`src/rtl/bcd_scan_mux.sv`:
```
// Four-digit BCD scan multiplexer with leading-zero blanking and
// frame-synchronous double-buffered loading.
module bcd_scan_mux #(
  parameter int unsigned PRESCALE = 4
) (
  input  logic        clk,
  input  logic        rst,
  input  logic        load,
  input  logic [15:0] din,
  input  logic        lzb_in,
  output logic        w,
  output logic        x,
  output logic        y,
  output logic        z,
  output logic [3:0]  an,
  output logic        blank,
  output logic        err,
  output logic        frame
);

  localparam logic [15:0] PRE_MAX = 16'(PRESCALE - 1);

  logic [15:0] pre;
  logic [1:0]  idx;
  logic [15:0] active;
  logic        active_lzb;
  logic [15:0] pending;
  logic        pending_lzb;
  logic        pending_valid;

  logic        slot_end;
  logic        frame_wrap;
  logic [3:0]  nibble;
  logic        upper_zero;
  logic        blanked;

  assign slot_end   = (pre == PRE_MAX);
  assign frame_wrap = slot_end && (idx == 2'd3);

  always_ff @(posedge clk) begin
    if (rst) begin
      pre           <= '0;
      idx           <= '0;
      active        <= '0;
      active_lzb    <= 1'b0;
      pending       <= '0;
      pending_lzb   <= 1'b0;
      pending_valid <= 1'b0;
    end else begin
      pre <= slot_end ? '0 : pre + 16'd1;
      if (slot_end) idx <= idx + 2'd1;

      // Display data only changes on the frame-wrap edge; a load landing
      // on that edge bypasses the pending buffer so the newest data wins.
      if (frame_wrap) begin
        if (load) begin
          active     <= din;
          active_lzb <= lzb_in;
        end else if (pending_valid) begin
          active     <= pending;
          active_lzb <= pending_lzb;
        end
        pending_valid <= 1'b0;
      end else if (load) begin
        pending       <= din;
        pending_lzb   <= lzb_in;
        pending_valid <= 1'b1;
      end
    end
  end

  // upper_zero: digits idx..3 are all zero; never true for digit 0.
  always_comb begin
    nibble     = active[3:0];
    upper_zero = 1'b0;
    case (idx)
      2'd0: begin
        nibble     = active[3:0];
        upper_zero = 1'b0;
      end
      2'd1: begin
        nibble     = active[7:4];
        upper_zero = (active[15:4] == 12'd0);
      end
      2'd2: begin
        nibble     = active[11:8];
        upper_zero = (active[15:8] == 8'd0);
      end
      default: begin
        nibble     = active[15:12];
        upper_zero = (active[15:12] == 4'd0);
      end
    endcase
  end

  assign blanked      = active_lzb && upper_zero;
  assign {w, x, y, z} = blanked ? 4'b0000 : nibble;
  assign an           = blanked ? 4'b0000 : (4'b0001 << idx);
  assign blank        = blanked;
  assign err          = !blanked && (nibble > 4'd9);
  assign frame        = (idx == 2'd0) && (pre == 16'd0);

endmodule

```
`config.mk`:
```
export PLATFORM = ihp-sg13g2
export DESIGN_NAME = bcd_scan_mux
export DESIGN_NICKNAME = d
export VERILOG_FILES = /design/src/rtl/bcd_scan_mux.sv
export SDC_FILE = /design/constraint.sdc
export NUM_CORES = 1
export LEC_CHECK = 0
export ABC_AREA = 1
export BUFFER_PORTS_ARGS = -buffer_cell sg13g2_buf_4
export CORE_UTILIZATION = 45
export CTS_CLUSTER_DIAMETER = 50
export DETAILED_ROUTE_END_ITERATION = 10
export PLACE_DENSITY = 0.67
export SLEW_MARGIN = 20
export SYNTH_ARGS = -nofsm -noshare
export SYNTH_HDL_FRONTEND = slang
export SYNTH_SLANG_ARGS = --single-unit
```
`constraint.sdc`:
```
create_clock -name clk -period 2.1 [get_ports clk]
set_clock_uncertainty 0.2 [all_clocks]
set_input_delay 0.42 -clock clk [delete_from_list [all_inputs] [get_ports clk]]
set_output_delay 0.42 -clock clk [all_outputs]
set_load 0.01 [all_outputs]
```
Yosys cells after proc, flatten, opt, wreduce, memory -nomap -nowiden
Cells that the tools add are included.
{"block": "totals", "register_bits": 53, "in_bits": 20, "elab_cells": 39}
{"block": "classes", "addsub": 2, "n_lt_le_gt_ge": 1, "n_eq_ne": 4, "shift": 1, "n_mux": 8, "bitwise_logic": 1, "n_reduce_logical": 15}
{"operator": "$mux W16", "count": 2}
{"operator": "$add A16 B1 Y16 const B", "count": 1}
{"operator": "$eq A16 B2 Y1 const B", "count": 1}
{"operator": "$logic_not A16 Y1", "count": 1}
{"operator": "$logic_not A12 Y1", "count": 1}
{"operator": "$pmux W4 S3", "count": 1}
{"operator": "$logic_not A8 Y1", "count": 1}
{"operator": "$mux W4", "count": 2}
{"operator": "$eq A2 B2 Y1 const B", "count": 2}
{"operator": "$gt A4 B4 Y1 const B", "count": 1}
{"operator": "$logic_and A1 B1 Y1", "count": 4}
{"operator": "$logic_not A4 Y1", "count": 1}
{"operator": "$reduce_and A2 Y1", "count": 2}
{"operator": "$reduce_or A2 Y1", "count": 2}
{"operator": "$shl A1 B2 Y4 const A", "count": 1}
{"operator": "$pmux W1 S3", "count": 1}
{"operator": "$add A2 B1 Y2 const B", "count": 1}
{"operator": "$eq A2 B1 Y1 const B", "count": 1}
{"operator": "$logic_not A2 Y1", "count": 1}
{"operator": "$mux W1", "count": 2}
{"operator": "$reduce_bool A2 Y1", "count": 1}
{"operator": "$logic_not A1 Y1", "count": 1}
{"operator": "$not A1 Y1", "count": 1}

Depth between registers and ports, before layout
Gate-level depths: netlist (run 1).
{"block": "logic_depth", "word_depth": 5, "mapped_depth": 12, "mapped_depth_nobuf": 11}

Least setup slack after synthesis (run 1)
No wires, ideal clock.
{"block": "synth_timing", "kind": "reg2reg", "start": "reg pre[0]", "end": "reg pre[15]", "setup_ps": 119, "arrival_ps": 1151, "setup_slack_ps": 630, "path_stages_with_launch": 10, "path_buffers": 0, "period_less_slack_ps": 1470, "path_cell_list": "dfrbpq_1 nand2_2 nor3_2 nand4_1 nor3_2 nand3_1 nor3_2 nand2_2 nand2b_2 nor2b_2"}
{"block": "synth_between", "elab_chain_cells": 2}
{"element": "start, declared", "line": "23", "source": "logic [15:0] pre;"}
{"element": "start signal, assigned", "line": "50", "source": "pre <= slot_end ? '0 : pre + 16'd1;"}
{"element": "branches (longest 2 deep; another with $add A16 B1 Y16)"}
Parallel ways; which one is timed is not known.
A chain may end at the register's enable or synchronous reset.

Worst setup path after layout (run 1)
{"block": "layout_timing", "start": "reg pre[4]", "end": "reg active[8]"}
{"block": "layout_between", "elab_chain_cells": 3}
{"element": "$eq A16 B2 Y1", "line": "37", "source": "assign slot_end = (pre == PRE_MAX);"}
{"element": "$logic_and A1 B1 Y1", "line": "38", "source": "assign frame_wrap = slot_end && (idx == 2'd3);"}
{"element": "$reduce_and A2 Y1 (no line)"}
{"element": "end signal, assigned", "line": "57", "source": "active <= din;"}
{"element": "end signal, assigned", "line": "60", "source": "active <= pending;"}
{"element": "end, declared", "line": "25", "source": "logic [15:0] active;"}
Every way passes these cells.

==> results of run 1 <==
## power groups by stage
stage                     Clock, mW  Combinational, mW  Sequential, mW
after floorplan                   0             0.0690            1.42
after global placement            0              0.118            1.42
after detailed placement          0              0.119            1.42
after CTS                     0.401              0.120            1.40
after global routing          0.433              0.138            1.40
final                         0.380              0.120            1.40
## cell type report
class | instances | area (um2)
clock buffers | 9 | 130.6
clock inverters | 3 | 16.33
fillers | 595 | 4271
inverters | 41 | 225.0
multi-input cells | 221 | 1883
flip-flops and latches | 53 | 2596
tie cells | 53 | 384.7
repair buffers | 50 | 587.9
## path summary, 6_finish.rpt
path	start	end	slack [ns]	depth (start not counted)
worst max-delay path	pre[4]	active[8]	0.36	12
worst min-delay path	pre[0]	pre[0]	0.09	1
worst max register to register	pre[4]	active[8]	0.36	12
worst min register to register	pre[0]	pre[0]	0.09	1
## cell families after synthesis
| group | share of synthesized area |
|---|---|
| simple gates | 0.2418 |
| compound gates | 0.1497 |
| buf+inv | 0.06715 |
| flops | 0.5398 |
| other cells | 0.001509 |
## registers in the layout, summed over array words and instances, names as in the netlist
| name | flops |
|---|---|
| pending | 16 |
| pre | 16 |
| idx | 2 |
| active_lzb | 1 |
| active | 16 |
| pending_lzb | 1 |
| pending_valid | 1 |
## worst reg2reg max path: stages (launching register included)
cell      delay [ns]
dfrbpq_1        0.21
nor2_1          0.08
nand3_1         0.07
nand3b_1        0.16
inv_1           0.05
nand3_1         0.07
inv_1           0.06
nand2_1         0.10
a21oi_2         0.15
buf_4           0.15
buf_1           0.14
nand2_1         0.09
a21oi_1         0.09
## through the flow
step                      power [mW]    util  worst slack [ns]  area [um2]
after floorplan                1.484       -            0.6295        5187
after detailed placement       1.536  0.5624            0.4029        5677
after global placement         1.534  0.5624            0.4667        5677
final                          1.898  0.5769            0.3600        5824
after CTS                      1.917  0.5769            0.3427        5824
after global routing           1.967  0.5769            0.1708        5824
## metal layers
| layer | routed length (um) | up-vias | GRT usage | share of wire |
|---|---|---|---|---|
| Metal3 | 4076 | 25 | 0.1046 | 0.51 |
| Metal1 | - | 1255 | - | - |
| Metal2 | 3910 | 979 | 0.1431 | 0.49 |
| Metal5 | 0 | - | 0 | 0 |
| Metal4 | 62 | 0 | 0 | 0.0077 |
## cell usage in the layout, fill, tap and decap left out
cell,Yosys,final
nor3_1,15,15
o21ai_1,36,36
a21oi_1,37,37
nor2b_2,1,1
nand3b_1,1,1
nand2b_1,2,2
nand2_2,2,2
a22oi_1,4,4
nand4_1,3,3
inv_1,40,43
nor3_2,3,3
dfrbpq_1,53,53
buf_4,0,40
buf_1,11,19
and2_1,1,1
inv_2,1,1
nand2b_2,1,1
nand2_1,72,72
nor4_1,4,4
nand3_1,4,4
tiehi,1,53
nor2_1,30,30
a21oi_2,1,1
nor2b_1,4,4
==> flow_metrics.env, run 1 <==
export IMPL_fp_dieArea_mm2=0.01915
export IMPL_grt_max_degree=9
export IMPL_die_width_um=138.4
export IMPL_place_inst=418
export IMPL_finalWirelength_um=8049
export IMPL_drc_errors=0
export IMPL_grt_pass1_wl_um=13360
export IMPL_postCtsSetupRepairBufs=0
export IMPL_syn_area_mm2=0.004810
export IMPL_synth_top_cell_area_share=0.5398
export IMPL_finalCritPeriodShare=0.8286
export IMPL_ant_nets=0
export IMPL_switchingPower_uw=298.2
export IMPL_initial_utilization=0.4765
export IMPL_fin_cells=430
export IMPL_synth_top_cells_by_count="72 x nand2_1, 53 x dfrbpq_1, 40 x inv_1"
export IMPL_ys_types=24
export IMPL_worstPathArrival_ns=1.65
export IMPL_avgSynthCellArea_um2=14.62
export IMPL_drv_fanout=0
export IMPL_cts_tree="done"
export IMPL_power_frac_comb=0.063
export IMPL_num_antenna_cells=0
export IMPL_htree_levels=3
export IMPL_layout_min_cycle_time_ns=1.740
export IMPL_place_congestion=0.4873
export IMPL_cts_root_buf="buf_4"
export IMPL_ir_worst_vdd_mv=6.389
export IMPL_fmax_mhz=574.7
export IMPL_internal_power_mw=1.599
export IMPL_critPathBufInv=4
export IMPL_antenna_found_initial=0
export IMPL_layout_drive_gt1_share=0.1140
export IMPL_synth_area_leaders="dfrbpq_1 54%, nand2_1 11%, a21oi_1 7.0%"
export IMPL_grt_pass1_vias=2389
export IMPL_grt_total_usage=0.06082
export IMPL_drv_cap=0
export IMPL_cts_resized=0
export IMPL_clockBufferDepth=2
export IMPL_relSlewSlack=0.9029
export IMPL_cp_max_fo=8
export IMPL_finalHoldViolations=0
export IMPL_setup_viol=0
export IMPL_path_cells="nor2_1, nand3_1, nand3b_1, inv_1, nand3_1, inv_1, nand2_1, a21oi_2, buf_4, buf_1, nand2_1, a21oi_1"
export IMPL_io_pins=31
export IMPL_required_ns=2.01
export IMPL_post_drt_wl_per_cell_um=18.72
export IMPL_synthCells=329
export IMPL_synth_most_common_cell="nand2_1"
export IMPL_rsz0062_at_grt="no"
export IMPL_rows=26
export IMPL_cts_inserted_buffers=9
export IMPL_dr_total_vias=2259
export IMPL_numPortBuffers=30
export IMPL_via_per_inst=5.253
export IMPL_core_area_mm2=0.01010
export IMPL_swShare=0.1571
export IMPL_area_delta_synth_final_pct=21.09
export IMPL_cts_sinks=53
export IMPL_critPathSlowestCell="dfrbpq_1"
export IMPL_clkTransAtPathRegs_ns=0.05
export IMPL_yosys_warnings=1
export IMPL_path_class="flip-flop to flip-flop"
export IMPL_path_delay_family="simple AND/OR/NAND/NOR gates"
export IMPL_status="finished clean"
export IMPL_final_nets=449
export IMPL_p_clk_frac=0.200
export IMPL_grt_ovfl_total=0
export IMPL_crit_path_start_kind="flip-flop"
export IMPL_power_density_mw_per_mm2=325.8
export IMPL_hold_buffers=0
export IMPL_tapcell_inserted=0
export IMPL_ys_ff_latch=53
export IMPL_synth_ff_type="dfrbpq_1"
export IMPL_p_seq_frac=0.736
export IMPL_setup_tns_ns=0
export IMPL_finalMaxSlewViolations=0
export IMPL_hold_ws_ns=0.08901
export IMPL_dr_pass1_iters=4
export IMPL_end_kind="flip-flop"
export IMPL_drtIter0Drc=122
export IMPL_yosysSeqAreaShare=0.5398
export IMPL_cpPeakStageDelay_ns=0.21
export IMPL_p_leak_nw=284.7
export IMPL_clkLatencyLatePin_ns=0.24
export IMPL_max_slew_worst_pin_slew_ns=0.2435
export IMPL_hold_path_class="flip-flop to flip-flop"
export IMPL_die_h_um=138.4
export IMPL_yosysTopAreaCell="dfrbpq_1"
export IMPL_dp_hpwl_um=6362
Note: power is estimated with default switching activity, not from simulation.
==> inputs of run 2 (changes only) <==
- PLACE_DENSITY: 0.67 -> 0.7
- clock period: 2.1 -> 1.6 ns (I/O delays scaled with it)
==> run 2 against run 1 <==
Against the previous run: maximum frequency up 14%; combinational power up 39%; count of clock-buffer cells in the layout unchanged; critical path depth down 2; sequential power up 31%; highest routed layer unchanged.
==> flow_metrics.env, run 2 (synthesized netlist as in run 1, its figures left out) <==
export IMPL_grt_max_degree=9
export IMPL_antenna_found_initial=0
export IMPL_clkTransAtPathRegs_ns=0.05
export IMPL_area_delta_synth_final_pct=28.74
export IMPL_cts_sinks=53
export IMPL_crit_path_start_kind="flip-flop"
export IMPL_layout_min_cycle_time_ns=1.532
export IMPL_fp_dieArea_mm2=0.01915
export IMPL_num_antenna_cells=0
export IMPL_hold_buffers=0
export IMPL_cts_inserted_buffers=9
export IMPL_drc_errors=0
export IMPL_grt_ovfl_total=0
export IMPL_final_cell_mix="55 x nand2_1, 53 x tiehi, 48 x dfrbpq_1"
export IMPL_finalWirelength_um=8299
export IMPL_cts_tree="done"
export IMPL_dp_hpwl_um=6324
export IMPL_worstPathArrival_ns=1.45
export IMPL_ant_nets=0
export IMPL_layout_drive_gt1_share=0.2160
export IMPL_drv_cap=0
export IMPL_fin_ws_ns=0.06770
export IMPL_power_density_mw_per_mm2=403.6
export IMPL_die_width_um=138.4
export IMPL_fmax_mhz=652.6
export IMPL_final_nets=468
export IMPL_pre_cts_ws_ns=-0.006638
export IMPL_ir_worst_vdd_mv=3.994
export IMPL_via_per_inst=5.176
export IMPL_grt_total_usage=0.06098
export IMPL_setup_viol=0
export IMPL_rows=26
export IMPL_switchingPower_uw=393.2
export IMPL_finalCritPeriodShare=0.9577
export IMPL_htree_levels=3
export IMPL_die_h_um=138.4
export IMPL_core_area_mm2=0.01010
export IMPL_numPortBuffers=30
export IMPL_relSlewSlack=0.9251
export IMPL_tapcell_inserted=0
export IMPL_hold_path_class="primary input to flip-flop"
export IMPL_max_slew_worst_pin_slew_ns=0.1878
export IMPL_dr_pass1_iters=4
export IMPL_cp_max_fo=8
export IMPL_initial_utilization=0.4765
export IMPL_p_leak_nw=270.3
export IMPL_clockBufferDepth=2
export IMPL_power_frac_comb=0.067
export IMPL_end_kind="flip-flop"
export IMPL_cts_root_buf="buf_4"
export IMPL_rsz0062_at_grt="yes"
export IMPL_nFillCells=555
export IMPL_setup_tns_ns=0
export IMPL_final_common_cell="nand2_1"
export IMPL_drv_fanout=0
export IMPL_p_clk_frac=0.199
export IMPL_io_pins=31
export IMPL_internal_power_mw=2.106
export IMPL_p_seq_frac=0.734
export IMPL_clkLatencyLatePin_ns=0.23
export IMPL_drtIter0Drc=128
export IMPL_swShare=0.1573
export IMPL_place_congestion=0.4849
export IMPL_path_class="flip-flop to flip-flop"
export IMPL_post_drt_wl_per_cell_um=18.48
export IMPL_finalMaxSlewViolations=0
export IMPL_grt_pass1_wl_um=13370
export IMPL_rrSetupSlack_ns=0.07
export IMPL_required_ns=1.52
export IMPL_grt_pass1_vias=2416
export IMPL_status="finished clean"
export IMPL_reg_top3="active (16), pending (16), pre (16)"
export IMPL_finalHoldViolations=0
export IMPL_dr_total_vias=2324
==> run 2: cell types whose count changed in the layout (fill, tap and decap cells not counted), moves of 5 or more <==
cell	previous run	this run
nor2_1	30	24
nand2_1	72	55
buf_1	19	31
nor2_2	0	6
dfrbpq_1	53	48
nand2_2	2	19
dfrbpq_2	0	5
==> run 2: path summary, 6_finish.rpt <==
| kind | depth (start not counted) | start | end |
|---|---|---|---|
| hold reg to reg | 1 | pre[0] | pre[0] |
| setup reg to reg | 10 | pre[14] | active[3] |
| setup / recovery | 10 | pre[14] | active[3] |
| hold / removal | 2 | rst | active[0] |
==> run 2: power groups by stage <==
stage                     Sequential [mW]  Clock [mW]  Combinational (mW)
after floorplan                      1.86           0              0.0906
after global placement               1.86           0               0.156
after detailed placement             1.86           0               0.158
after CTS                            1.83       0.514               0.159
after global routing                 1.83       0.567               0.189
final                                1.84       0.497               0.167
==> run 2: routing by layer <==
| metal | track usage | wire length [um] |
|---|---|---|
| Metal2 | 0.1414 | 4164 |
| Metal3 | 0.1064 | 3993 |
| Metal4 | 0 | 142 |
| Metal5 | 0 | 0 |
==> run 2: cell type report <==
class	count	area, um2	area share
Tie cell	53	384.7	0.06212
Multi-Input combinational cell	221	2028	0.3276
Inverter	41	235.9	0.03809
Timing Repair Buffer	69	791.1	0.1277
Sequential cell	53	2605	0.4207
Clock inverter	3	16.33	0.002637
Clock buffer	9	130.6	0.02110
==> run 2: metrics by stage <==
step	power [mW]	std cells	hold WS, ns	cell area (um2)	util
after floorplan	1.948	381	0.05900	5187	-
after global placement	2.015	424	0.07457	5723	0.5669
after detailed placement	2.017	424	0.07486	5723	0.5669
after CTS	2.508	436	0.03569	5890	0.5834
after global routing	2.590	449	0.02824	6193	0.6134
final	2.499	449	0.04475	6193	0.6134
==> run 2: timing repair <==
action	CTS	global route
pin swaps	0	16
gates resized for setup	7	45
setup buffers	0	13
endpoints found under the setup margin	4	41
==> run 2: critical path, cell delays in order (launching register included) <==
cell and delay [ns]:
dfrbpq_1 0.21, nor4_1 0.16, and2_2 0.15, nand3_1 0.08, inv_1 0.06, nand2_2 0.08, a21oi_2 0.18, inv_2 0.10
buf_8 0.10, nand2_1 0.04, a21oi_1 0.06
==> inputs of run 3 (changes only) <==
- CORE_UTILIZATION: 45 -> 52
- PLACE_DENSITY: 0.7 -> 0.79
==> run 3 against run 2 <==
Against the previous run: maximum frequency shrank 1.8%; die area shrank 10%; worst setup slack got worse by 0.028 ns.
==> flow_metrics.env, run 3 (synthesized netlist as in run 1, its figures left out) <==
export IMPL_numPortBuffers=30
export IMPL_crit_path_end="pre[15]"
export IMPL_area_delta_synth_final_pct=31.95
export IMPL_hold_ws_ns=0.08478
export IMPL_critPathBufInv=0
export IMPL_grt_total_usage=0.06617
export IMPL_fp_dieArea_mm2=0.01721
export IMPL_dr_total_vias=2392
export IMPL_switchingPower_uw=391.4
export IMPL_hold_buffers=0
export IMPL_die_width_um=131.2
export IMPL_clkLatencyLatePin_ns=0.23
export IMPL_cts_inserted_buffers=9
export IMPL_swShare=0.1563
export IMPL_dp_hpwl_um=6105
export IMPL_via_per_inst=5.280
export IMPL_fmax_mhz=640.9
export IMPL_pre_cts_ws_ns=0.007233
export IMPL_cp_max_fo=4
export IMPL_ant_nets=0
export IMPL_utilization=0.7031
export IMPL_setup_viol=0
export IMPL_grt_max_degree=9
export IMPL_relSlewSlack=0.9069
export IMPL_wl_metal3_um=3876
export IMPL_grt_pass1_vias=2371
export IMPL_dr_pass1_iters=4
export IMPL_ir_worst_vdd_mv=3.318
export IMPL_power_frac_comb=0.070
export IMPL_worstReg2RegEnd="pre[15]"
export IMPL_startpoint="pre[1]"
export IMPL_worstPathArrival_ns=1.48
export IMPL_grt_pass1_wl_um=12800
export IMPL_use_metal3=0.1110
export IMPL_end_kind="flip-flop"
export IMPL_layout_min_cycle_time_ns=1.560
export IMPL_tapcell_inserted=0
export IMPL_clockBufferDepth=2
export IMPL_critPathSlowestCell="dfrbpq_1"
export IMPL_place_area_mm2=0.005741
export IMPL_status="finished clean"
export IMPL_layout_drive_gt1_share=0.2494
export IMPL_hold_path_startpoint="din[15]"
export IMPL_rr_worst_depth=9
export IMPL_die_h_um=131.2
export IMPL_fin_ws_ns=0.03962
export IMPL_max_slew_worst_pin_slew_ns=0.2333
export IMPL_reg_top3="active (16), pending (16), pre (16)"
export IMPL_rows=25
export IMPL_cp_num_cells=9
export IMPL_cts_tree="done"
export IMPL_place_congestion=0.4789
export IMPL_finalWirelength_um=8534
export IMPL_drt_metal2_wl_um=4417
export IMPL_path_class="flip-flop to flip-flop"
export IMPL_cpPeakStageDelay_ns=0.20
export IMPL_p_leak_nw=205.1
export IMPL_antenna_found_initial=0
export IMPL_num_antenna_cells=0
export IMPL_drtIter0Drc=139
export IMPL_p_seq_frac=0.733
export IMPL_top_usage_layer="Metal2"
export IMPL_grt_metal2_usage=0.1596
export IMPL_wl_metal4_um=240
export IMPL_timing_rr_start="pre[1]"
export IMPL_power_density_mw_per_mm2=394.5
export IMPL_crit_path_start_kind="flip-flop"
export IMPL_rsz0062_at_grt="yes"
export IMPL_drv_fanout=0
export IMPL_crit_top_cell="nor3_2"
export IMPL_path_cells="nand2_2, nor3_2, nand4_1, nor3_2, nand3_1, nor3_2, nand2_2, nand2b_2, nor2b_2"
export IMPL_final_common_cell="tiehi"
export IMPL_initial_utilization=0.5329
export IMPL_gr_usage_metal4=0
export IMPL_fin_area_mm2=0.006347
export IMPL_required_ns=1.52
export IMPL_finalMaxSlewViolations=0
export IMPL_finalCritPeriodShare=0.9752
export IMPL_grt_ovfl_total=0
export IMPL_finalHoldViolations=0
export IMPL_cts_sinks=53
export IMPL_core_area_mm2=0.009027
export IMPL_post_drt_wl_per_cell_um=18.84
export IMPL_io_pins=31
export IMPL_final_cell_mix="53 x tiehi, 51 x nand2_1, 48 x dfrbpq_1"
export IMPL_cts_root_buf="buf_4"
export IMPL_internal_power_mw=2.112
export IMPL_rrSetupSlack_ns=0.04
export IMPL_drc_errors=0
export IMPL_hold_path_class="primary input to flip-flop"
export IMPL_drv_cap=0
export IMPL_clkTransAtPathRegs_ns=0.05
export IMPL_setup_tns_ns=0
export IMPL_final_nets=472
export IMPL_htree_levels=3
export IMPL_p_clk_frac=0.197
export IMPL_path_delay_family="simple AND/OR/NAND/NOR gates"
[run 3: changes by cell type in the layout (fill, tap and decap cells not counted), moves of 2 or more]
| cell | delta |
|---|---|
| a21oi_2 | +5 |
| buf_8 | +4 |
| nand2_1 | -4 |
| nor3_1 | -2 |
| nand2_2 | +4 |
| a21oi_1 | -5 |
| nor3_2 | +2 |
[run 3: how the worst min path moves through the flow]
| stage | to | slack, ns | cells past startpoint |
|---|---|---|---|
| floorplan | pre[0] | 0.06 | 1 |
| global placement | pre[0] | 0.07 | 1 |
| detailed placement | pre[0] | 0.07 | 1 |
| CTS | pending[15] | 0.07 | 3 |
| global route | pending[15] | 0.06 | 3 |
| finish | pending[15] | 0.08 | 3 |
[run 3: tightest hold or removal path: stages]
cell and delay [ns]:
buf_4 0.06, o21ai_1 0.08, a21oi_1 0.03
[run 3: power by group through the flow]
stage,Sequential (mW),Combinational [mW],Clock [mW]
global route,1.83,0.197,0.559
detailed placement,1.86,0.161,0
finish,1.84,0.175,0.492
floorplan,1.86,0.0906,0
global placement,1.86,0.158,0
CTS,1.83,0.162,0.515
[run 3: final cells by class]
class	instances	area (um2)
repair buffers	73	892.7
tie cells	53	384.7
multi-input cells	221	2077
flip-flops and latches	53	2605
clock inverters	3	16.33
inverters	41	239.5
fillers	433	2680
clock buffers	9	130.6
[run 3: per-stage QoR]
stage          power [mW]  instances
6_report            2.504        453
5_1_grt             2.591        453
4_1_cts             2.511        434
3_5_place_dp        2.020        422
3_3_place_gp        2.016        422
2_1_floorplan       1.948        381
[run 3: repair_timing]
item	CTS	global route
endpoints found under the setup margin	5	41
setup buffers	0	19
resized for setup	6	61
pin swaps	0	20
[run 3: metal layers]
layer	up-vias	share of wire
Metal1	1304	-
Metal2	1041	0.52
Metal3	47	0.45
Metal4	0	0.028
Metal5	-	0
